Note: the PDK is modified. The flow below ran on ASAP7 with modified .lib files, in which the cells' delays, pin capacitances and power were randomly rescaled. The results are therefore not those of the original ASAP7. The other PDK files (.lef, .gds, wire RC) are unchanged.

$ cat config.mk
export PLATFORM = asap7
export DESIGN_NAME = feed_interval_timer
export DESIGN_NICKNAME = d
export VERILOG_FILES = /design/src/rtl/feeder_pkg.sv /design/src/rtl/tick_prescaler.sv /design/src/rtl/feed_interval_timer.sv
export SDC_FILE = /design/constraint.sdc
export NUM_CORES = 1
export LEC_CHECK = 0
export ABC_AREA = 1
export BC_NLDM_LIB_FILES = /design/modified/asap7sc7p5t_AO_RVT_FF_nldm_211120.lib /design/modified/asap7sc7p5t_INVBUF_RVT_FF_nldm_220122.lib /design/modified/asap7sc7p5t_OA_RVT_FF_nldm_211120.lib /design/modified/asap7sc7p5t_SIMPLE_RVT_FF_nldm_211120.lib /design/modified/asap7sc7p5t_SEQ_RVT_FF_nldm_220123.lib
export BUFFER_PORTS_ARGS = -buffer_cell BUFx4_ASAP7_75t_R
export CAP_MARGIN = 20
export CORE_ASPECT_RATIO = 2
export CORE_MARGIN = 0.75
export CORE_UTILIZATION = 30
export CORNER = BC
export DETAILED_ROUTE_END_ITERATION = 6
export PLACE_DENSITY_LB_ADDON = 0.15
export SLEW_MARGIN = 20
export SYNTH_ARGS = -nofsm -noshare
export SYNTH_HDL_FRONTEND = slang
export SYNTH_HIERARCHICAL = 1
export SYNTH_MINIMUM_KEEP_SIZE = 0
export SYNTH_SLANG_ARGS = --single-unit
$ cat constraint.sdc
# times in ps, capacitances in fF
create_clock -name clk -period 541 [get_ports clk]
set_input_delay 108.2 -clock clk [delete_from_list [all_inputs] [get_ports clk]]
set_output_delay 108.2 -clock clk [all_outputs]
set_load 5 [all_outputs]
$ cat src/rtl/feeder_pkg.sv
// feeder_pkg: shared timer state encoding and dispenser-controller state codes.
// Also provides the reload floor helper used by the interval timer.
package feeder_pkg;

    typedef enum logic [2:0] {
        S_IDLE,
        S_RELOAD,
        S_COUNT,
        S_HOLD,
        S_SENSE
    } timer_state_t;

    localparam logic [1:0] FS_WAIT  = 2'b01;
    localparam logic [1:0] FS_SENSE = 2'b00;
    localparam logic [1:0] FS_DISP  = 2'b10;
    localparam logic [1:0] FS_BAD   = 2'b11;

    function automatic logic [15:0] at_least_one(input logic [15:0] v);
        return (v == 16'd0) ? 16'd1 : v;
    endfunction

endpackage

$ cat src/rtl/tick_prescaler.sv
// tick_prescaler: divides clk into a one-cycle tick every CLK_DIV cycles.
// clr restarts the phase so the first tick lands CLK_DIV cycles after release.
module tick_prescaler #(
    parameter int CLK_DIV = 50_000_000
) (
    input  logic clk,
    input  logic reset,
    input  logic clr,
    output logic tick
);
    localparam int W = (CLK_DIV > 1) ? $clog2(CLK_DIV) : 1;
    localparam logic [W-1:0] LAST = W'(CLK_DIV - 1);

    logic [W-1:0] r_cnt;

    assign tick = (r_cnt == LAST) && !clr;

    always_ff @(posedge clk) begin
        if (reset || clr)
            r_cnt <= '0;
        else
            r_cnt <= (r_cnt == LAST) ? '0 : r_cnt + 1'b1;
    end
endmodule

$ cat src/rtl/feed_interval_timer.sv
// feed_interval_timer: counts the automatic feed interval in ticks, then
// holds and times the sensor window, flagging a sticky timeout.
module feed_interval_timer
    import feeder_pkg::*;
#(
    parameter int          CLK_DIV      = 50_000_000,
    parameter logic [15:0] DEF_INTERVAL = 16'd3600,
    parameter logic [15:0] DEF_WINDOW   = 16'd60
) (
    input  logic        clk,
    input  logic        reset,
    input  logic        modo,
    input  logic [1:0]  fsm_state,
    input  logic        load,
    input  logic [15:0] interval_in,
    input  logic [15:0] window_in,
    output logic [15:0] cont,
    output logic        expired,
    output logic        timeout
);
    timer_state_t r_state;
    logic [15:0]  r_cont, r_interval, r_window, r_win_cnt;
    logic         r_expired, r_timeout;
    logic         w_tick, w_clr;
    logic [15:0]  w_interval, w_window;

    assign w_clr      = (r_state == S_IDLE) || (r_state == S_RELOAD);
    assign w_interval = load ? interval_in : r_interval;
    assign w_window   = load ? window_in : r_window;
    assign cont       = r_cont;
    assign expired    = r_expired;
    assign timeout    = r_timeout;

    tick_prescaler #(.CLK_DIV(CLK_DIV)) u_prescaler (
        .clk  (clk),
        .reset(reset),
        .clr  (w_clr),
        .tick (w_tick)
    );

    always_ff @(posedge clk) begin
        if (reset) begin
            r_state    <= S_IDLE;
            r_cont     <= DEF_INTERVAL;
            r_interval <= DEF_INTERVAL;
            r_window   <= DEF_WINDOW;
            r_win_cnt  <= DEF_WINDOW;
            r_expired  <= 1'b0;
            r_timeout  <= 1'b0;
        end else begin
            r_expired <= 1'b0;
            if (load) begin
                r_interval <= interval_in;
                r_window   <= window_in;
            end
            if (!modo) begin
                r_state <= S_IDLE;
            end else begin
                case (r_state)
                    S_IDLE: r_state <= S_RELOAD;
                    S_RELOAD: begin
                        r_cont    <= at_least_one(w_interval);
                        r_win_cnt <= at_least_one(w_window);
                        r_state   <= S_COUNT;
                    end
                    S_COUNT: begin
                        if (w_tick && fsm_state == FS_WAIT && r_cont != 16'd0) begin
                            r_cont <= r_cont - 16'd1;
                            if (r_cont == 16'd1) begin
                                r_state   <= S_HOLD;
                                r_expired <= 1'b1;
                            end
                        end
                    end
                    S_HOLD: begin
                        r_cont  <= 16'd0;
                        r_state <= (fsm_state == FS_SENSE) ? S_SENSE :
                                   (fsm_state == FS_DISP)  ? S_RELOAD : S_HOLD;
                    end
                    S_SENSE: begin
                        r_cont <= 16'd0;
                        if (fsm_state == FS_DISP) begin
                            r_state <= S_RELOAD;
                        end else if (w_tick && fsm_state != FS_BAD && r_win_cnt != 16'd0) begin
                            r_win_cnt <= r_win_cnt - 16'd1;
                            if (r_win_cnt == 16'd1)
                                r_timeout <= 1'b1;
                        end
                    end
                    default: r_state <= S_IDLE;
                endcase
            end
            // A load in the same cycle as a timeout set wins and clears it.
            if (load)
                r_timeout <= 1'b0;
        end
    end
endmodule

$ cat asap7_excerpts/config.mk
# Some lines of asap7/config.mk
# The design's config.mk overrides what is set with ?=.
export DONT_USE_CELLS          = *x1p*_ASAP7* *xp*_ASAP7*
export DONT_USE_CELLS          += SDF* ICG*
export IO_PLACER_H             ?= M4
export IO_PLACER_V             ?= M5
export PLACE_DENSITY ?= 0.60
export MIN_ROUTING_LAYER       ?= M2
export MIN_CLK_ROUTING_LAYER   ?= M4
export MAX_ROUTING_LAYER       ?= M7
$ cat asap7_excerpts/tech.lef
# Some lines of asap7/lef/asap7_tech_1x_201209.lef
LAYER M2
  TYPE ROUTING ;
  DIRECTION HORIZONTAL ;
  WIDTH 0.018 ;
  PITCH 0.045 0.036 ;
END M2
LAYER M3
  TYPE ROUTING ;
  DIRECTION VERTICAL ;
  PITCH 0.036 ;
  WIDTH 0.018 ;
END M3
LAYER M4
  TYPE ROUTING ;
  DIRECTION HORIZONTAL ;
  PITCH 0.048 ;
  WIDTH 0.024 ;
END M4
LAYER M5
  TYPE ROUTING ;
  DIRECTION VERTICAL ;
  PITCH 0.048 ;
  WIDTH 0.024 ;
END M5
LAYER M6
  TYPE ROUTING ;
  DIRECTION HORIZONTAL ;
  PITCH 0.064 ;
  WIDTH 0.032 ;
END M6
LAYER M7
  TYPE ROUTING ;
  DIRECTION VERTICAL ;
  PITCH 0.064 ;
  WIDTH 0.032 ;
  TYPE ROUTING ;
  DIRECTION VERTICAL ;
END M7
# Some lines of asap7/lef/asap7sc7p5t_28_R_1x_220121a.lef
SITE asap7sc7p5t
  CLASS CORE ;
  SIZE 0.054 BY 0.270 ;
END asap7sc7p5t
$ cat asap7_excerpts/setRC.tcl
# Some lines of asap7/setRC.tcl
# Resistance in kohm and capacitance in fF, per um of wire. Final timing uses extracted values instead.
set_layer_rc -layer M2 -resistance 4.62311E-02 -capacitance 1.84542E-01
set_layer_rc -layer M3 -resistance 3.63251E-02 -capacitance 1.53955E-01
set_layer_rc -layer M4 -resistance 2.03083E-02 -capacitance 1.89434E-01
set_layer_rc -layer M5 -resistance 1.93005E-02 -capacitance 1.71593E-01
set_layer_rc -layer M6 -resistance 1.18619E-02 -capacitance 1.76146E-01
set_layer_rc -layer M7 -resistance 1.25311E-02 -capacitance 1.47030E-01
set_wire_rc -signal -resistance 3.23151E-02 -capacitance 1.73323E-01
set_wire_rc -clock -resistance 5.13971E-02 -capacitance 1.44549E-01
$ cat asap7_excerpts/modified/cells.lib
/* modified .lib: these are not the original PDK's values */
/* An excerpt, not the whole library; the values are the modified ones that the flow read. Cells:
   for some kinds of gate, the type with the most total area after synthesis of run 1. It also
   covers part of the worst setup path after layout of run 1. Some of that path's arcs have their
   delay table, with only the index points near the path's slews and loads. Further tables are
   examples, with their first few index points only. Units and nominal conditions, the same in each
   file, are given once. Other cells, attributes and tables are omitted. */
/* /design/modified/asap7sc7p5t_AO_RVT_FF_nldm_211120.lib (modified) */
library (asap7sc7p5t_AO_RVT_FF_nldm_211120) {
  delay_model : table_lookup;
  capacitive_load_unit (1,ff);
  leakage_power_unit : "1pW";
  time_unit : "1ps";
  voltage_unit : "1V";
  nom_voltage : 0.77;
  lu_table_template (delay_template_7x7_x1) {
    variable_1 : input_net_transition;
    variable_2 : total_output_net_capacitance;
  }
  cell (AOI21x1_ASAP7_75t_R) {
    area : 0.11664;
    leakage_power () {
      value : 121.997;
    }
    pin (Y) {
      direction : output;
      function : "(!A1 * !B) + (!A2 * !B)";
      timing () {
        related_pin : "A1";
        timing_sense : negative_unate;
        timing_type : combinational;
        cell_rise (delay_template_7x7_x1) {
          index_1 ("5, 10, 20");
          index_2 ("0.36, 0.72, 1.44");
          values ( \
            "6.50527, 7.63476, 9.78684", \
            "7.5301, 8.78575, 10.9751", \
            "8.93223, 10.3781, 12.9593" \
          );
        }
      }
    }
    pin (A1) {
      direction : input;
      capacitance : 0.954638;
      rise_capacitance : 0.941926;
      fall_capacitance : 0.954638;
    }
    pin (A2) {
      direction : input;
      capacitance : 0.839123;
      rise_capacitance : 0.838407;
      fall_capacitance : 0.839123;
    }
    pin (B) {
      direction : input;
      capacitance : 0.956047;
      rise_capacitance : 0.956047;
      fall_capacitance : 0.95413;
    }
  }
}
/* /design/modified/asap7sc7p5t_INVBUF_RVT_FF_nldm_220122.lib (modified) */
library (asap7sc7p5t_INVBUF_RVT_FF_nldm_211120) {
  lu_table_template (delay_template_7x7_x1) {
    variable_1 : input_net_transition;
    variable_2 : total_output_net_capacitance;
  }
  power_lut_template (power_template_7x7_x1) {
    variable_1 : input_transition_time;
    variable_2 : total_output_net_capacitance;
  }
  cell (BUFx2_ASAP7_75t_R) {
    area : 0.0729;
    leakage_power () {
      value : 100.895;
    }
    pin (Y) {
      direction : output;
      function : "A";
    }
    pin (A) {
      direction : input;
      capacitance : 0.611665;
      rise_capacitance : 0.611665;
      fall_capacitance : 0.611308;
    }
  }
  cell (BUFx4_ASAP7_75t_R) {
    area : 0.10206;
    pin (Y) {
      direction : output;
      function : "A";
      timing () {
        related_pin : "A";
        timing_sense : positive_unate;
        timing_type : combinational;
        cell_fall (delay_template_7x7_x1) {
          index_1 ("10, 20");
          index_2 ("2.88, 5.76");
          values ( \
            "21.6801, 24.4489", \
            "25.357, 28.1096" \
          );
        }
      }
    }
    pin (A) {
      direction : input;
      capacitance : 0.616884;
      rise_capacitance : 0.616884;
      fall_capacitance : 0.616378;
    }
  }
  cell (INVx1_ASAP7_75t_R) {
    area : 0.04374;
    leakage_power () {
      value : 52.1859;
    }
    pin (Y) {
      direction : output;
      function : "!A";
      timing () {
        related_pin : "A";
        timing_sense : negative_unate;
        timing_type : combinational;
        cell_fall (delay_template_7x7_x1) {
          index_1 ("20, 40, 80");
          index_2 ("1.44, 2.88");
          values ( \
            "6.90894, 9.76405", \
            "8.85136, 12.7121", \
            "11.237, 16.3343" \
          );
        }
      }
      internal_power () {
        related_pin : "A";
        rise_power (power_template_7x7_x1) {
          index_1 ("5, 10");
          index_2 ("0.72, 1.44, 2.88");
          values ( \
            "0.099913, 0.102901, 0.105353", \
            "0.096199, 0.0979974, 0.0998176" \
          );
        }
      }
    }
    pin (A) {
      direction : input;
      capacitance : 0.676879;
      rise_capacitance : 0.676841;
      fall_capacitance : 0.676879;
    }
  }
}
/* /design/modified/asap7sc7p5t_OA_RVT_FF_nldm_211120.lib (modified) */
library (asap7sc7p5t_OA_RVT_FF_nldm_211120) {
  lu_table_template (delay_template_7x7_x1) {
    variable_1 : input_net_transition;
    variable_2 : total_output_net_capacitance;
  }
  cell (OAI21x1_ASAP7_75t_R) {
    area : 0.11664;
    leakage_power () {
      value : 125.457;
    }
    pin (Y) {
      direction : output;
      function : "(!A1 * !A2) + (!B)";
      timing () {
        related_pin : "A1";
        timing_sense : negative_unate;
        timing_type : combinational;
        cell_rise (delay_template_7x7_x1) {
          index_1 ("5, 10");
          index_2 ("0.72, 1.44");
          values ( \
            "8.15779, 10.2078", \
            "9.76859, 11.7865" \
          );
        }
      }
    }
    pin (A1) {
      direction : input;
      capacitance : 0.954192;
      rise_capacitance : 0.954192;
      fall_capacitance : 0.943188;
    }
    pin (A2) {
      direction : input;
      capacitance : 0.830768;
      rise_capacitance : 0.82976;
      fall_capacitance : 0.830768;
    }
    pin (B) {
      direction : input;
      capacitance : 1.06175;
      rise_capacitance : 1.06127;
      fall_capacitance : 1.06175;
    }
  }
}
/* /design/modified/asap7sc7p5t_SIMPLE_RVT_FF_nldm_211120.lib (modified) */
library (asap7sc7p5t_SIMPLE_RVT_FF_nldm_250407) {
  lu_table_template (delay_template_7x7) {
    variable_1 : input_net_transition;
    variable_2 : total_output_net_capacitance;
  }
  power_lut_template (power_template_7x7) {
    variable_1 : input_transition_time;
    variable_2 : total_output_net_capacitance;
  }
  cell (AND2x2_ASAP7_75t_R) {
    area : 0.08748;
    cell_leakage_power : 180.037;
    leakage_power () {
      value : 180.037;
    }
    pin (Y) {
      direction : output;
      function : "(A * B)";
      timing () {
        related_pin : "A";
        timing_sense : positive_unate;
        timing_type : combinational;
        cell_rise (delay_template_7x7) {
          index_1 ("5, 10, 20");
          index_2 ("1.44, 2.88, 5.76");
          values ( \
            "13.1938, 15.453, 19.3501", \
            "14.0745, 16.3315, 20.2235", \
            "15.6461, 17.9151, 21.8186" \
          );
        }
      }
    }
    pin (A) {
      direction : input;
      capacitance : 0.582493;
      rise_capacitance : 0.582493;
      fall_capacitance : 0.570863;
    }
    pin (B) {
      direction : input;
      capacitance : 0.594321;
      rise_capacitance : 0.593423;
      fall_capacitance : 0.594321;
    }
  }
  cell (NAND2x1_ASAP7_75t_R) {
    area : 0.08748;
    cell_leakage_power : 142.394;
    leakage_power () {
      value : 142.394;
    }
    pin (Y) {
      direction : output;
      function : "(!A) + (!B)";
      timing () {
        related_pin : "A";
        timing_sense : negative_unate;
        timing_type : combinational;
        cell_rise (delay_template_7x7) {
          index_1 ("5, 10");
          index_2 ("0.72, 1.44, 2.88");
          values ( \
            "5.04071, 6.34218, 8.87204", \
            "6.10609, 7.41533, 9.96242" \
          );
        }
      }
      internal_power () {
        related_pin : "B";
        rise_power (power_template_7x7) {
          index_1 ("5, 10, 20");
          index_2 ("0.72, 1.44");
          values ( \
            "0.230503, 0.252014", \
            "0.210232, 0.228896", \
            "0.203066, 0.214231" \
          );
        }
      }
    }
    pin (A) {
      direction : input;
      capacitance : 0.992662;
      rise_capacitance : 0.992662;
      fall_capacitance : 0.961685;
    }
    pin (B) {
      direction : input;
      capacitance : 0.994106;
      rise_capacitance : 0.992625;
      fall_capacitance : 0.994106;
    }
  }
  cell (NOR2x1_ASAP7_75t_R) {
    area : 0.08748;
    cell_leakage_power : 59.176;
    leakage_power () {
      value : 59.176;
    }
    pin (Y) {
      direction : output;
      function : "(!A * !B)";
      timing () {
        related_pin : "A";
        timing_sense : negative_unate;
        timing_type : combinational;
        cell_rise (delay_template_7x7) {
          index_1 ("5, 10");
          index_2 ("0.72, 1.44, 2.88");
          values ( \
            "7.48223, 9.5654, 13.6398", \
            "8.8262, 10.9759, 15.0707" \
          );
        }
      }
    }
    pin (A) {
      direction : input;
      capacitance : 1.1657;
      rise_capacitance : 1.12644;
      fall_capacitance : 1.1657;
    }
    pin (B) {
      direction : input;
      capacitance : 1.18148;
      rise_capacitance : 1.18148;
      fall_capacitance : 1.17939;
    }
  }
  cell (OR2x2_ASAP7_75t_R) {
    area : 0.08748;
    cell_leakage_power : 250.978;
    leakage_power () {
      value : 250.978;
    }
    pin (Y) {
      direction : output;
      function : "(A) + (B)";
      timing () {
        related_pin : "A";
        timing_sense : positive_unate;
        timing_type : combinational;
        cell_rise (delay_template_7x7) {
          index_1 ("5, 10");
          index_2 ("1.44, 2.88");
          values ( \
            "12.7125, 14.8087", \
            "14.1015, 16.1923" \
          );
        }
      }
    }
    pin (A) {
      direction : input;
      capacitance : 0.62579;
      rise_capacitance : 0.612047;
      fall_capacitance : 0.62579;
    }
    pin (B) {
      direction : input;
      capacitance : 0.623526;
      rise_capacitance : 0.623526;
      fall_capacitance : 0.622903;
    }
  }
  cell (XOR2x2_ASAP7_75t_R) {
    area : 0.16038;
    cell_leakage_power : 192.418;
    leakage_power () {
      value : 192.418;
    }
    pin (Y) {
      direction : output;
      function : "(A * !B) + (!A * B)";
      timing () {
        related_pin : "A";
        timing_sense : non_unate;
        timing_type : combinational;
        cell_rise (delay_template_7x7) {
          index_1 ("5, 10, 20");
          index_2 ("1.44, 2.88, 5.76");
          values ( \
            "23.2362, 25.8367, 30.2636", \
            "24.7122, 27.3169, 31.7429", \
            "27.2792, 29.886, 34.3148" \
          );
        }
      }
    }
    pin (A) {
      direction : input;
      capacitance : 0.906202;
      rise_capacitance : 0.836034;
      fall_capacitance : 0.906202;
    }
    pin (B) {
      direction : input;
      capacitance : 0.984383;
      rise_capacitance : 0.984383;
      fall_capacitance : 0.978432;
    }
  }
}
/* /design/modified/asap7sc7p5t_SEQ_RVT_FF_nldm_220123.lib (modified) */
library (asap7sc7p5t_SEQ_RVT_FF_nldm_220123) {
  lu_table_template (delay_template_7x7) {
    variable_1 : input_net_transition;
    variable_2 : total_output_net_capacitance;
  }
  power_lut_template (passive_power_template_7x1) {
    variable_1 : input_transition_time;
  }
  cell (DFFHQNx1_ASAP7_75t_R) {
    area : 0.2916;
    leakage_power () {
      value : 179.331;
    }
    pin (QN) {
      direction : output;
      function : "IQN";
      timing () {
        related_pin : "CLK";
        timing_sense : non_unate;
        timing_type : rising_edge;
        cell_rise (delay_template_7x7) {
          index_1 ("10, 20, 40");
          index_2 ("5.76, 11.52");
          values ( \
            "61.7228, 80.2496", \
            "64.715, 83.2251", \
            "69.0173, 87.5272" \
          );
        }
      }
    }
    pin (CLK) {
      direction : input;
      capacitance : 0.407168;
      rise_capacitance : 0.40361;
      fall_capacitance : 0.407168;
      internal_power () {
        when : "(!D * !QN)";
        fall_power (passive_power_template_7x1) {
          index_1 ("5, 10");
          values ( \
            "0.437963, 0.434428" \
          );
        }
      }
    }
    pin (D) {
      direction : input;
      capacitance : 0.484653;
      rise_capacitance : 0.484653;
      fall_capacitance : 0.48302;
    }
    ff (IQN,IQNN) {
      clocked_on : "CLK";
      next_state : "!D";
    }
  }
}
Results with the modified .lib:
Cells and area after synthesis of run 1, for the excerpt's cell types
{"lib_cell": "NAND2x1", "n": 379, "area_um2": 33.155}
{"lib_cell": "DFFHQNx1", "n": 95, "area_um2": 27.702}
{"lib_cell": "INVx1", "n": 281, "area_um2": 12.291}
{"lib_cell": "OAI21x1", "n": 33, "area_um2": 3.849}
{"lib_cell": "XOR2x2", "n": 20, "area_um2": 3.208}
{"lib_cell": "AOI21x1", "n": 22, "area_um2": 2.566}
{"lib_cell": "OR2x2", "n": 21, "area_um2": 1.837}
{"lib_cell": "BUFx2", "n": 15, "area_um2": 1.094}
{"lib_cell": "NOR2x1", "n": 8, "area_um2": 0.700}
{"lib_cell": "AND2x2", "n": 2, "area_um2": 0.175}
{"lib_cell": "other types (18)", "n": 180, "area_um2": 22.482}
{"lib_cell": "total", "n": 1056, "area_um2": 109.058}

Worst setup path after layout of run 1, arc by arc
Extracted parasitics: loads include the wires, and delays are computed at the effective capacitance, not at the whole load.
{"block": "layout_launch", "path_kind": "register to output", "launch_clk_at_ps": 44.8}
{"lib_cell": "DFFHQNx1", "pins": "CLK -> QN", "edge_in_out": "rise -> rise", "input_wire_delay_ps": 0.0, "input_transition_ps": 13.5, "fanout": 6, "load_cap_fF": 7.34, "arc_delay_ps": 67.7}
{"lib_cell": "INVx1", "pins": "A -> Y", "edge_in_out": "rise -> fall", "input_wire_delay_ps": 0.5, "input_transition_ps": 60.7, "fanout": 2, "load_cap_fF": 2.29, "arc_delay_ps": 12.7}
{"lib_cell": "BUFx4", "pins": "A -> Y", "edge_in_out": "fall -> fall", "input_wire_delay_ps": 0.2, "input_transition_ps": 16.8, "fanout": 1, "load_cap_fF": 5.24, "arc_delay_ps": 26.2}
{"block": "layout_path_end", "arrival_time_ps": 152.5, "t_required_ps": 432.8, "path_slack_ps": 280.3}

Results with the modified .lib:
==> key figures, run 1 <==
Critical path
  – Slowest cell on crit path: DFFHQNx1
  – Crit start category: register
  – CP endpoint kind: output port
  – Peak fanout along the critical path: 6
  – Critical Path Max Stage Delay: 68 ps
  – Type of the worst setup path: reg -> out
  – Arr. time, crit path: 153 ps
  – Data required time of the critical path: 433 ps
  – CP Cell Sequence: INVx1 -> BUFx4
  – Reg2reg start: r_state[1]
  – Worst r2r path cells: 9
  – Crit path from: cont[14]

STA
  – Min Hold Slack: 43.9 ps
  – Final Hold Fails: 0
  – Final Max Slew Viols: 0
  – Clk_skew: 3.49 ps
  – Final setup margin: 280 ps
  – Post-route clock period utilization: 48.2%
  – Max Freq: 3840 MHz
  – Final setup TNS: 0 ps
  – RSZ-0062 raised after global routing: no
  – Max_slew headroom: 58.8%
  – Slew @ Worst Pin: 132 ps
  – Fin crit period: 261 ps
  – Final setup viols: 0

Global routing
  – Wire length of the first global-routing pass: 3.54 mm
  – M3 Track Usage GR: 17.3%
  – Largest net degree at the start of global routing: 43
  – GRT Max-Usage Layer: M3
  – Total GRT Usage: 6.87%
  – M2 Track Usage GR: 12.1%
  – Vias in the first global route: 6831
  – Total congestion overflow: 0
  – GRT M4 Usage: 1.35%

Yosys
  – Synth cell types: 28
  – Ys flop type: DFFHQNx1
  – Mapped Cells: 1056
  – Syn Area/Cell: 0.103 um2
  – Yosys warning count: 33
  – Seq/Total Area, Yosys: 25.4%
  – Synthesized flop and latch total: 95
  – Ys async rst share: 0%
  – Post-Syn Nets: 1094
  – Mapped Area: 109 um2

Clocking
  – PostCTS Resize Cnt: 0
  – Number of H-tree levels: 3
  – Post-CTS Setup Bufs: 0
  – Clk root buf: BUFx8
  – Clock buffer depth: 2
  – Worst-path clk slew: 14 ps
  – CTS tree: built
  – Clk sinks: 95
  – CTS Hold Buffers Added: 0
  – Clock Latency Late Sink: 47 ps
  – CTS Buf Count: 9

Detailed routing
  – Post-route DRC: 0
  – Via Count: 6843
  – Routed wl M4: 64 um
  – Wl on M2: 803 um
  – 1st-iter DRT viols: 45
  – Routed wire length: 2.30 mm
  – Post-DRT Antenna Nets: 0
  – Vias/cell: 5.25
  – WL/cell: 1.76 um
  – WL M3: 1.38 mm
  – Drt first pass iters: 4

Pwr
  – LEAKAGE: 0.129 uW
  – Pwr/cell area: 3930 mW/mm2
  – Worst vdd ir: 0.00160 V
  – Tot Pwr: 478 uW

Floorplan
  – Die Ht: 28.5 um
  – Die X-Extent: 15.0 um
  – I/O pin count: 56
  – Die area: 426 um2
  – Initial Util: 30.3%
  – Site Rows: 99
  – Core Area: 359 um2

Hold path
  – HP Class: reg -> reg
  – WHS Path Cells: 3
  – HP Start: r_window[4]

Final layout
  – Post-route cell area: 121 um2
  – Fill cells: 1944
  – Post-layout net count: 1138
  – Area delta synth->final: 11.4%
  – Most frequent cells in the layout: NAND2x1, INVx1, DFFHQNx1
  – Diodes inserted: 0
  – Commonest non-fill, non-tap cell in the layout: NAND2x1
  – Share of layout cells above drive strength 1: 17.3%

Placement
  – GPL Wtd Cong: 0.544
  – Instance area at placement: 119 um2
  – Dpl ws: 243 ps
  – Dpl hpwl: 1.90 mm
  – PortBufs: 55

Status
  – Status: finished, final reports clean

Run
  – Max-capacitance violation count: 0
## critical path: cells and delay by family (launching register included)
kind                   cells  cell delay [ps]
buffers and inverters      2               39
flip-flops                 1               68
## where the power goes
part / internal [uW] / total [uW] / leakage [uW] / switching, uW
logic: 41.5 / 126 / 0.108 / 84.7
registers: 167 / 178 / 0.0178 / 11.0
clock network: 81.1 / 173 / 0.00307 / 92.1
total: 290 / 478 / 0.129 / 188
## path summary, 6_finish.rpt
path                   to  slack (ps)
min reg2reg   r_window[4]          44
min           r_window[4]          44
max reg2reg  r_win_cnt[2]         300
max              cont[14]         280
## per-stage QoR
step                      instances  util, %
after floorplan                1056        -
after global placement         1286     32.9
after detailed placement       1287     33.0
after CTS                      1303     33.8
after global routing           1303     33.8
final                          1303     33.8
## state kept, by name (all words and copies together) (netlist names)
name / cells
cont: 16
expired: 1
r_interval: 16
r_state: 3
r_win_cnt: 16
r_window: 16
timeout: 1
u_prescaler/r_cnt: 26
## final cells by class
| class | instances | area, um2 | share of cell area [%] |
|---|---|---|---|
| clock buffers | 13 | 2.64 | 2.17 |
| clock inverters | 3 | 0.233 | 0.192 |
| inverters | 326 | 15.3 | 12.6 |
| multi-input cells | 611 | 63.8 | 52.6 |
| flip-flops and latches | 95 | 27.7 | 22.8 |
| well taps | 198 | 5.77 | 4.75 |
| repair buffers | 57 | 5.96 | 4.91 |
## cell usage after synthesis, drive strengths merged (3+ instances only)
cell	count	area share, %
NAND2	404	34
INV	326	14
DFFHQN	95	25
NAND3	75	11
OAI21	33	3.5
BUF	24	2.0
AOI21	22	2.4
OR2	21	1.7
XOR2	20	2.9
AO21	12	0.96
NOR2	9	0.78
OR4	5	0.47
OA21	3	0.28
## metal layers
| metal | part of all wire (%) | vias up |
|---|---|---|
| M7 | 0 | - |
| M6 | 0 | 0 |
| M5 | 2.0 | 0 |
| M4 | 2.8 | 30 |
| M3 | 60 | 131 |
| M2 | 35 | 3610 |
| M1 | - | 3072 |
## cells by family after synthesis
kind of cell,synth area share [%]
AND/OR/NAND/NOR,48.3
AO/OA/AOI/OAI,7.26
buffers and inverters,16.1
flip-flops,25.4
XOR/XNOR,2.94
Note: power is estimated with default switching activity, not from simulation.
==> inputs of run 2 (changes only) <==
- ABC_AREA: 1 -> 0
- clock period: 541 -> 220 ps (I/O delays scaled with it)
Results with the modified .lib:
==> run 2 against run 1 <==
The flow now finishes with violations (negative setup slack). First-iteration DRC count rose to 3.3 times the previous value. Register-to-register slack got worse by 350 ps. Clock-buffer cell count rose by 2. Non-clock buffer count rose by 88. Final area fell by 24%. Combinational power rose by 77%. Clock skew fell by 0.56 ps. Total power rose by 110%. Critical endpoint is now cont[4]. Highest routed layer unchanged.
==> key figures, run 2 <==
Status
  – Status: finished with violations
  – Violated checks: negative setup slack

Floorplan
  – Core Area: 246 um2
  – Site Rows: 82
  – Die Ht: 23.8 um
  – Initial Util: 30.2%
  – Die area: 301 um2
  – I/O pin count: 56
  – Die X-Extent: 12.6 um

Global routing
  – Wire length of the first global-routing pass: 2.84 mm
  – Total GRT Usage: 7.63%
  – Largest net degree at the start of global routing: 33
  – Vias in the first global route: 5715
  – Total congestion overflow: 0

Yosys
  – Ys async rst share: 0%
  – Post-Syn Nets: 637
  – XOR/XNOR Fraction of Synth Area: 2.37%
  – Simple-Gate Fraction of Synth Area: 30.8%
  – Synth cell types: 34
  – Adder-Cell Fraction of Synth Area: 0%
  – Compound-Gate Fraction of Synth Area: 21.6%
  – Synthesized flop and latch total: 95
  – Top cells by area, synth: DFFHQNx1, AO21x1, NAND2x1
  – Mapped Cells: 599
  – Ys flop type: DFFHQNx1
  – Share of Yosys cell area claimed by the top area cell type: 37.2%
  – Synth top cells by count: DFFHQNx1, AO21x1, INVx1
  – Count leader, synth: DFFHQNx1
  – Seq/Total Area, Yosys: 37.2%
  – Mapped Area: 74.5 um2
  – Largest family of logic cells by synthesized area: simple AND/OR/NAND/NOR gates
  – Yosys warning count: 33
  – Syn Area/Cell: 0.124 um2
  – Post-synth top area cell: DFFHQNx1

Detailed routing
  – WL/cell: 2.09 um
  – Via Count: 5732
  – Vias/cell: 6.49
  – Wl on M2: 611 um
  – Post-DRT Antenna Nets: 0
  – 1st-iter DRT viols: 150
  – WL M3: 1.07 mm
  – Post-route DRC: 0
  – Routed wire length: 1.84 mm
  – Routed wl M4: 88 um
  – Drt first pass iters: 4

Clocking
  – CTS Buf Count: 9
  – Clock buffer depth: 2
  – Worst-path clk slew: 13 ps
  – Number of H-tree levels: 3
  – Clock Latency Late Sink: 46 ps
  – CTS tree: built
  – Clk sinks: 95
  – Clk root buf: BUFx8

STA
  – Slew @ Worst Pin: 89.9 ps
  – RSZ-0062 raised after global routing: yes
  – Final setup margin: -45.6 ps
  – Final Hold Fails: 0
  – Max Freq: 3760 MHz
  – Post-route clock period utilization: 121%
  – Final setup viols: 36
  – Final Max Slew Viols: 0
  – Fin crit period: 266 ps
  – Max_slew headroom: 71.9%
  – Clk_skew: 2.94 ps

Placement
  – Placed cell count: 860
  – GPL Wtd Cong: 0.576
  – Instance area at placement: 89.1 um2
  – PortBufs: 55
  – Dpl hpwl: 1.42 mm
  – Dpl ws: -54.4 ps

Final layout
  – Most frequent cells in the layout: DFFHQNx1, BUFx3, BUFx4
  – Largest register by flop count: u_prescaler/r_cnt
  – Fill cells: 1240
  – Commonest non-fill, non-tap cell in the layout: DFFHQNx1
  – Util after Layout: 37.6%
  – Max reg flops: 26
  – Post-layout net count: 752
  – Share of layout cells above drive strength 1: 40.2%
  – Non-Filler Instances: 883
  – Diodes inserted: 0
  – Area delta synth->final: 24.3%
  – Post-route cell area: 92.6 um2

Pwr
  – LEAKAGE: 0.0927 uW
  – Worst vdd ir: 0.00494 V
  – Pwr/cell area: 10800 mW/mm2

Critical path
  – Type of the worst setup path: reg -> reg
  – CP bufs+invs: 2
  – Crit start category: register
  – Reg2reg start: u_prescaler/r_cnt[22]
  – Most used cell, CP: OR3x1
  – Critical Path Max Stage Delay: 45 ps
  – CP endpoint kind: register
  – Slowest cell on crit path: DFFHQNx1
  – Data required time of the critical path: 264 ps
  – Worst r2r path cells: 11
  – Crit Reg-Reg Endpoint: cont[4]
  – Cell family with most CP delay: simple AND/OR/NAND/NOR gates
  – CP Cell Sequence: OR4x1 -> OR3x1 -> OR5x1 -> OR3x1 -> INVx1 -> AND3x1 -> OA221x2 -> OA21x2 -> BUFx6f -> OAI21x1 -> AO221x1
  – Arr. time, crit path: 310 ps
  – Peak fanout along the critical path: 7
  – Flop2flop setup slack: -46 ps

Hold path
  – Hold Path End: r_state[1]
  – WHS Path Cells: 4
  – HP Class: in -> reg
  – HP Start: fsm_state[0]

Run
  – Max-capacitance violation count: 0
[run 2: cell count changes after synthesis, moves of 18 or more]
| cell | change |
|---|---|
| AO21x1 | +41 |
| BUFx2 | +22 |
| INVx2 | -26 |
| NAND2x1 | -334 |
| INVx1 | -234 |
| NAND2x2 | -25 |
| NOR2x1 | +34 |
| OA211x2 | +18 |
| OAI21x1 | -20 |
| AND2x2 | +33 |
| OA21x2 | +23 |
| NAND3x1 | -74 |
| AND3x1 | +35 |
[run 2: area by class of cell]
| cell class | instances | area [um2] | share of cell area [%] |
|---|---|---|---|
| tap | 164 | 4.78 | 5.17 |
| multi-input combinational | 415 | 41.7 | 45.0 |
| clock buffer | 15 | 2.19 | 2.36 |
| clock inverter | 1 | 0.0729 | 0.0787 |
| inverter | 48 | 2.11 | 2.28 |
| timing repair buffer | 145 | 14.1 | 15.2 |
| sequential | 95 | 27.7 | 29.9 |
[run 2: how the worst max path moves through the flow]
| stage | startpoint | endpoint | slack, ps | cells past startpoint |
|---|---|---|---|---|
| 5_1_grt | u_prescaler/r_cnt[20] | cont[4] | -53 | 11 |
| 4_1_cts | u_prescaler/r_cnt[22] | cont[10] | -47 | 10 |
| 3_5_place_dp | u_prescaler/r_cnt[23] | cont[14] | -54 | 10 |
| 6_report | u_prescaler/r_cnt[22] | cont[4] | -46 | 11 |
| 3_3_place_gp | u_prescaler/r_cnt[23] | cont[5] | -50 | 10 |
| 2_1_floorplan | u_prescaler/r_cnt[0] | cont[10] | -73 | 12 |
[run 2: where the power goes]
group          internal (uW)  switching, uW
sequential               409           17.0
clock                    148            199
combinational            103            120
[run 2: layer usage]
metal,vias to the layer above,part of all wire (%),global-route usage [%]
M1,2322,-,-
M2,3127,33,13.2
M3,232,58,18.7
M4,51,4.8,1.84
M5,0,4.0,2.85
M6,0,0,0
M7,-,0,0
[run 2: cells by family (layout without fill, tap and decap cells)]
logic type | Yosys count | after routing
compound gates | 149 | 150
xor+xnor | 11 | 11
buf+inv | 93 | 209
simple gates | 251 | 254
flops | 95 | 95
[run 2: per-stage QoR]
stage	power [uW]	TNS (ps)	hold slack, ps
2_1_floorplan	596	-1967	43.5
3_5_place_dp	657	-1542	51.5
4_1_cts	1000	-1390	23.5
3_3_place_gp	657	-1457	50.5
5_1_grt	1030	-1567	23.1
6_report	995	-1319	25.0
[run 2: what timing repair did]
action	4_1_cts	5_1_grt
hold buffers	0	0
gates cloned	4	0
pin swaps	13	14
endpoints found under the setup margin	36	36
gates resized for setup	8	1
setup buffers	3	2
[run 2: tightest hold or removal path, delay by kind of cell]
kind            cells  cell delay [ps]
simple gates        1                5
compound gates      2               15
buf+inv             1               18
==> inputs of run 3 (changes only) <==
- BUFFER_PORTS_ARGS: -buffer_cell BUFx4_ASAP7_75t_R -> unset
- DONT_BUFFER_PORTS: unset -> 1
Results with the modified .lib:
==> run 3 against run 2 <==
The run still ends with negative setup slack unresolved. Clock power up 1%. Utilization down 2.9 points. Sequential power about the same. Die area unchanged. Clock skew up 0.070 ps. Critical path depth down 1. Register-to-register slack worse by 3 ps. Final area down 7.6%. Total power down 4.6%. Maximum frequency down 1.0%. Setup slack worse by 2.7 ps.
==> key figures, run 3 (synthesized netlist as in run 2, its figures left out) <==
STA
  – Max_slew headroom: 75.8%
  – Max Freq: 3730 MHz
  – Final Hold Fails: 0
  – Final Max Slew Viols: 0
  – Clk_skew: 3.01 ps
  – Post-route clock period utilization: 122%
  – Fin crit period: 268 ps
  – Slew @ Worst Pin: 77.6 ps
  – Final setup margin: -48.4 ps
  – Final setup viols: 36
  – RSZ-0062 raised after global routing: yes

Critical path
  – Crit Reg-Reg Endpoint: cont[14]
  – Crit path from: u_prescaler/r_cnt[22]
  – Arr. time, crit path: 306 ps
  – Data required time of the critical path: 257 ps
  – Worst r2r path cells: 10
  – Flop2flop setup slack: -48 ps
  – Crit start category: register
  – Type of the worst setup path: reg -> reg
  – Peak fanout along the critical path: 8
  – CP endpoint kind: register
  – Reg2reg start: u_prescaler/r_cnt[22]

Pwr
  – LEAKAGE: 0.0865 uW
  – Sw Pwr: 314 uW
  – Comb pwr share: 18.2%
  – Power Internal: 636 uW
  – Pwr/cell area: 11100 mW/mm2
  – Switching share of power: 33.0%
  – Power share of the clock group: 37.0%
  – Worst vdd ir: 0.00539 V
  – Sequential Power Share: 44.8%

Hold path
  – HP Start: fsm_state[1]
  – WHS Path Cells: 2
  – HP Class: in -> reg
  – Hold Path End: r_state[2]

Status
  – Violated checks: negative setup slack
  – Status: finished with violations

Detailed routing
  – WL/cell: 2.34 um
  – Routed wl M4: 115 um
  – Post-DRT Antenna Nets: 0
  – Vias/cell: 6.72
  – Post-route DRC: 0
  – 1st-iter DRT viols: 106
  – Via Count: 5484
  – Wl on M2: 627 um
  – Drt first pass iters: 4
  – WL M3: 1.07 mm
  – Routed wire length: 1.91 mm

Final layout
  – Area delta synth->final: 14.8%
  – Most frequent cells in the layout: DFFHQNx1, BUFx3, AO21x1
  – Fill cells: 1217
  – Post-layout net count: 685
  – FF+latch area: 27.7 um2
  – Share of layout cells above drive strength 1: 33.9%
  – Post-route cell area: 85.5 um2
  – Diodes inserted: 0
  – Largest register by flop count: u_prescaler/r_cnt
  – Commonest non-fill, non-tap cell in the layout: DFFHQNx1
  – Max reg flops: 26
  – Area of the multi-input gates: 41.5 um2
  – Non-Filler Instances: 816

Global routing
  – Total congestion overflow: 0
  – Vias in the first global route: 5277
  – Total GRT Usage: 7.95%
  – Largest net degree at the start of global routing: 71
  – Wire length of the first global-routing pass: 2.89 mm

Floorplan
  – Initial Util: 30.2%
  – Die X-Extent: 12.6 um
  – Die Ht: 23.8 um
  – Site Rows: 82
  – Die area: 301 um2
  – I/O pin count: 56
  – Core Area: 246 um2

Placement
  – PortBufs: 0
  – Dpl ws: -58.1 ps
  – GPL Wtd Cong: 0.559
  – Dpl hpwl: 1.40 mm
  – Placed cell count: 785
  – Instance area at placement: 81.4 um2

Clocking
  – Clk sinks: 95
  – Clock buffer depth: 2
  – Worst-path clk slew: 14 ps
  – CTS Buf Count: 9
  – Clk root buf: BUFx8
  – Number of H-tree levels: 3
  – Clock Latency Late Sink: 46 ps
  – CTS tree: built

Run
  – Max-capacitance violation count: 0
run 3: cell count changes in the layout (fill, tap and decap cells not counted), moves of 2 or more:
cell / previous run / this run
BUFx2: 2 / 4
BUFx3: 80 / 70
BUFx4: 55 / 0
BUFx6f: 10 / 6
run 3: routing by layer:
layer,part of all wire [%],vias to the layer above,GRT usage [%]
M5,5.0,0,3.41
M6,0,0,0
M3,56,228,18.6
M1,-,2188,-
M7,0,-,0
M2,33,3015,13.8
M4,6.0,53,2.49
run 3: worst max-delay path by stage:
stage	slack, ps	cells after the start	end
after floorplan	-73	12	cont[10]
final	-48	10	cont[14]
after global placement	-55	10	cont[5]
after detailed placement	-58	10	cont[13]
after global routing	-53	10	cont[10]
after CTS	-46	10	cont[14]
run 3: stage by stage:
stage / total power (uW) / hold slack (ps) / TNS (ps) / util [%]
6_report: 950 / 4.75 / -1422 / 34.7
5_1_grt: 989 / 1.41 / -1612 / 34.7
4_1_cts: 962 / 1.92 / -1353 / 34.6
3_5_place_dp: 604 / 47.5 / -1661 / 33.1
3_3_place_gp: 603 / 47.3 / -1579 / 33.1
2_1_floorplan: 596 / 43.5 / -1967 / -
run 3: power by group through the flow:
| stage | clock network [uW] | registers [uW] | logic, uW |
|---|---|---|---|
| floorplan | 0 | 439 | 157 |
| global placement | 0 | 438 | 165 |
| detailed placement | 0 | 438 | 166 |
| CTS | 362 | 426 | 174 |
| global route | 379 | 427 | 182 |
| finish | 352 | 426 | 173 |
run 3: layout make-up:
class,instances,share of cell area (%)
timing repair buffer,78,8.35
clock inverter,1,0.102
inverter,48,2.49
multi-input combinational,415,48.5
clock buffer,15,2.56
sequential,95,32.4
tap,164,5.59
run 3: worst max-delay path: stages, from the launching register on:
cell      delay [ps]
DFFHQNx1          45
OR4x1             28
OR3x1             18
OR5x1             29
OR3x1             20
INVx2              6
AND3x1            20
OA221x2           22
OA21x2            27
BUFx6f            20
OA211x2           21
run 3: repair_timing:
action                                  4_1_cts  5_1_grt
gates cloned                                  6        0
endpoints found under the hold margin         6        0
setup buffers                                 4        3
resized for setup                            13        0
endpoints found under the setup margin       36       36
pin swaps                                    19        7
hold buffers                                  2        0
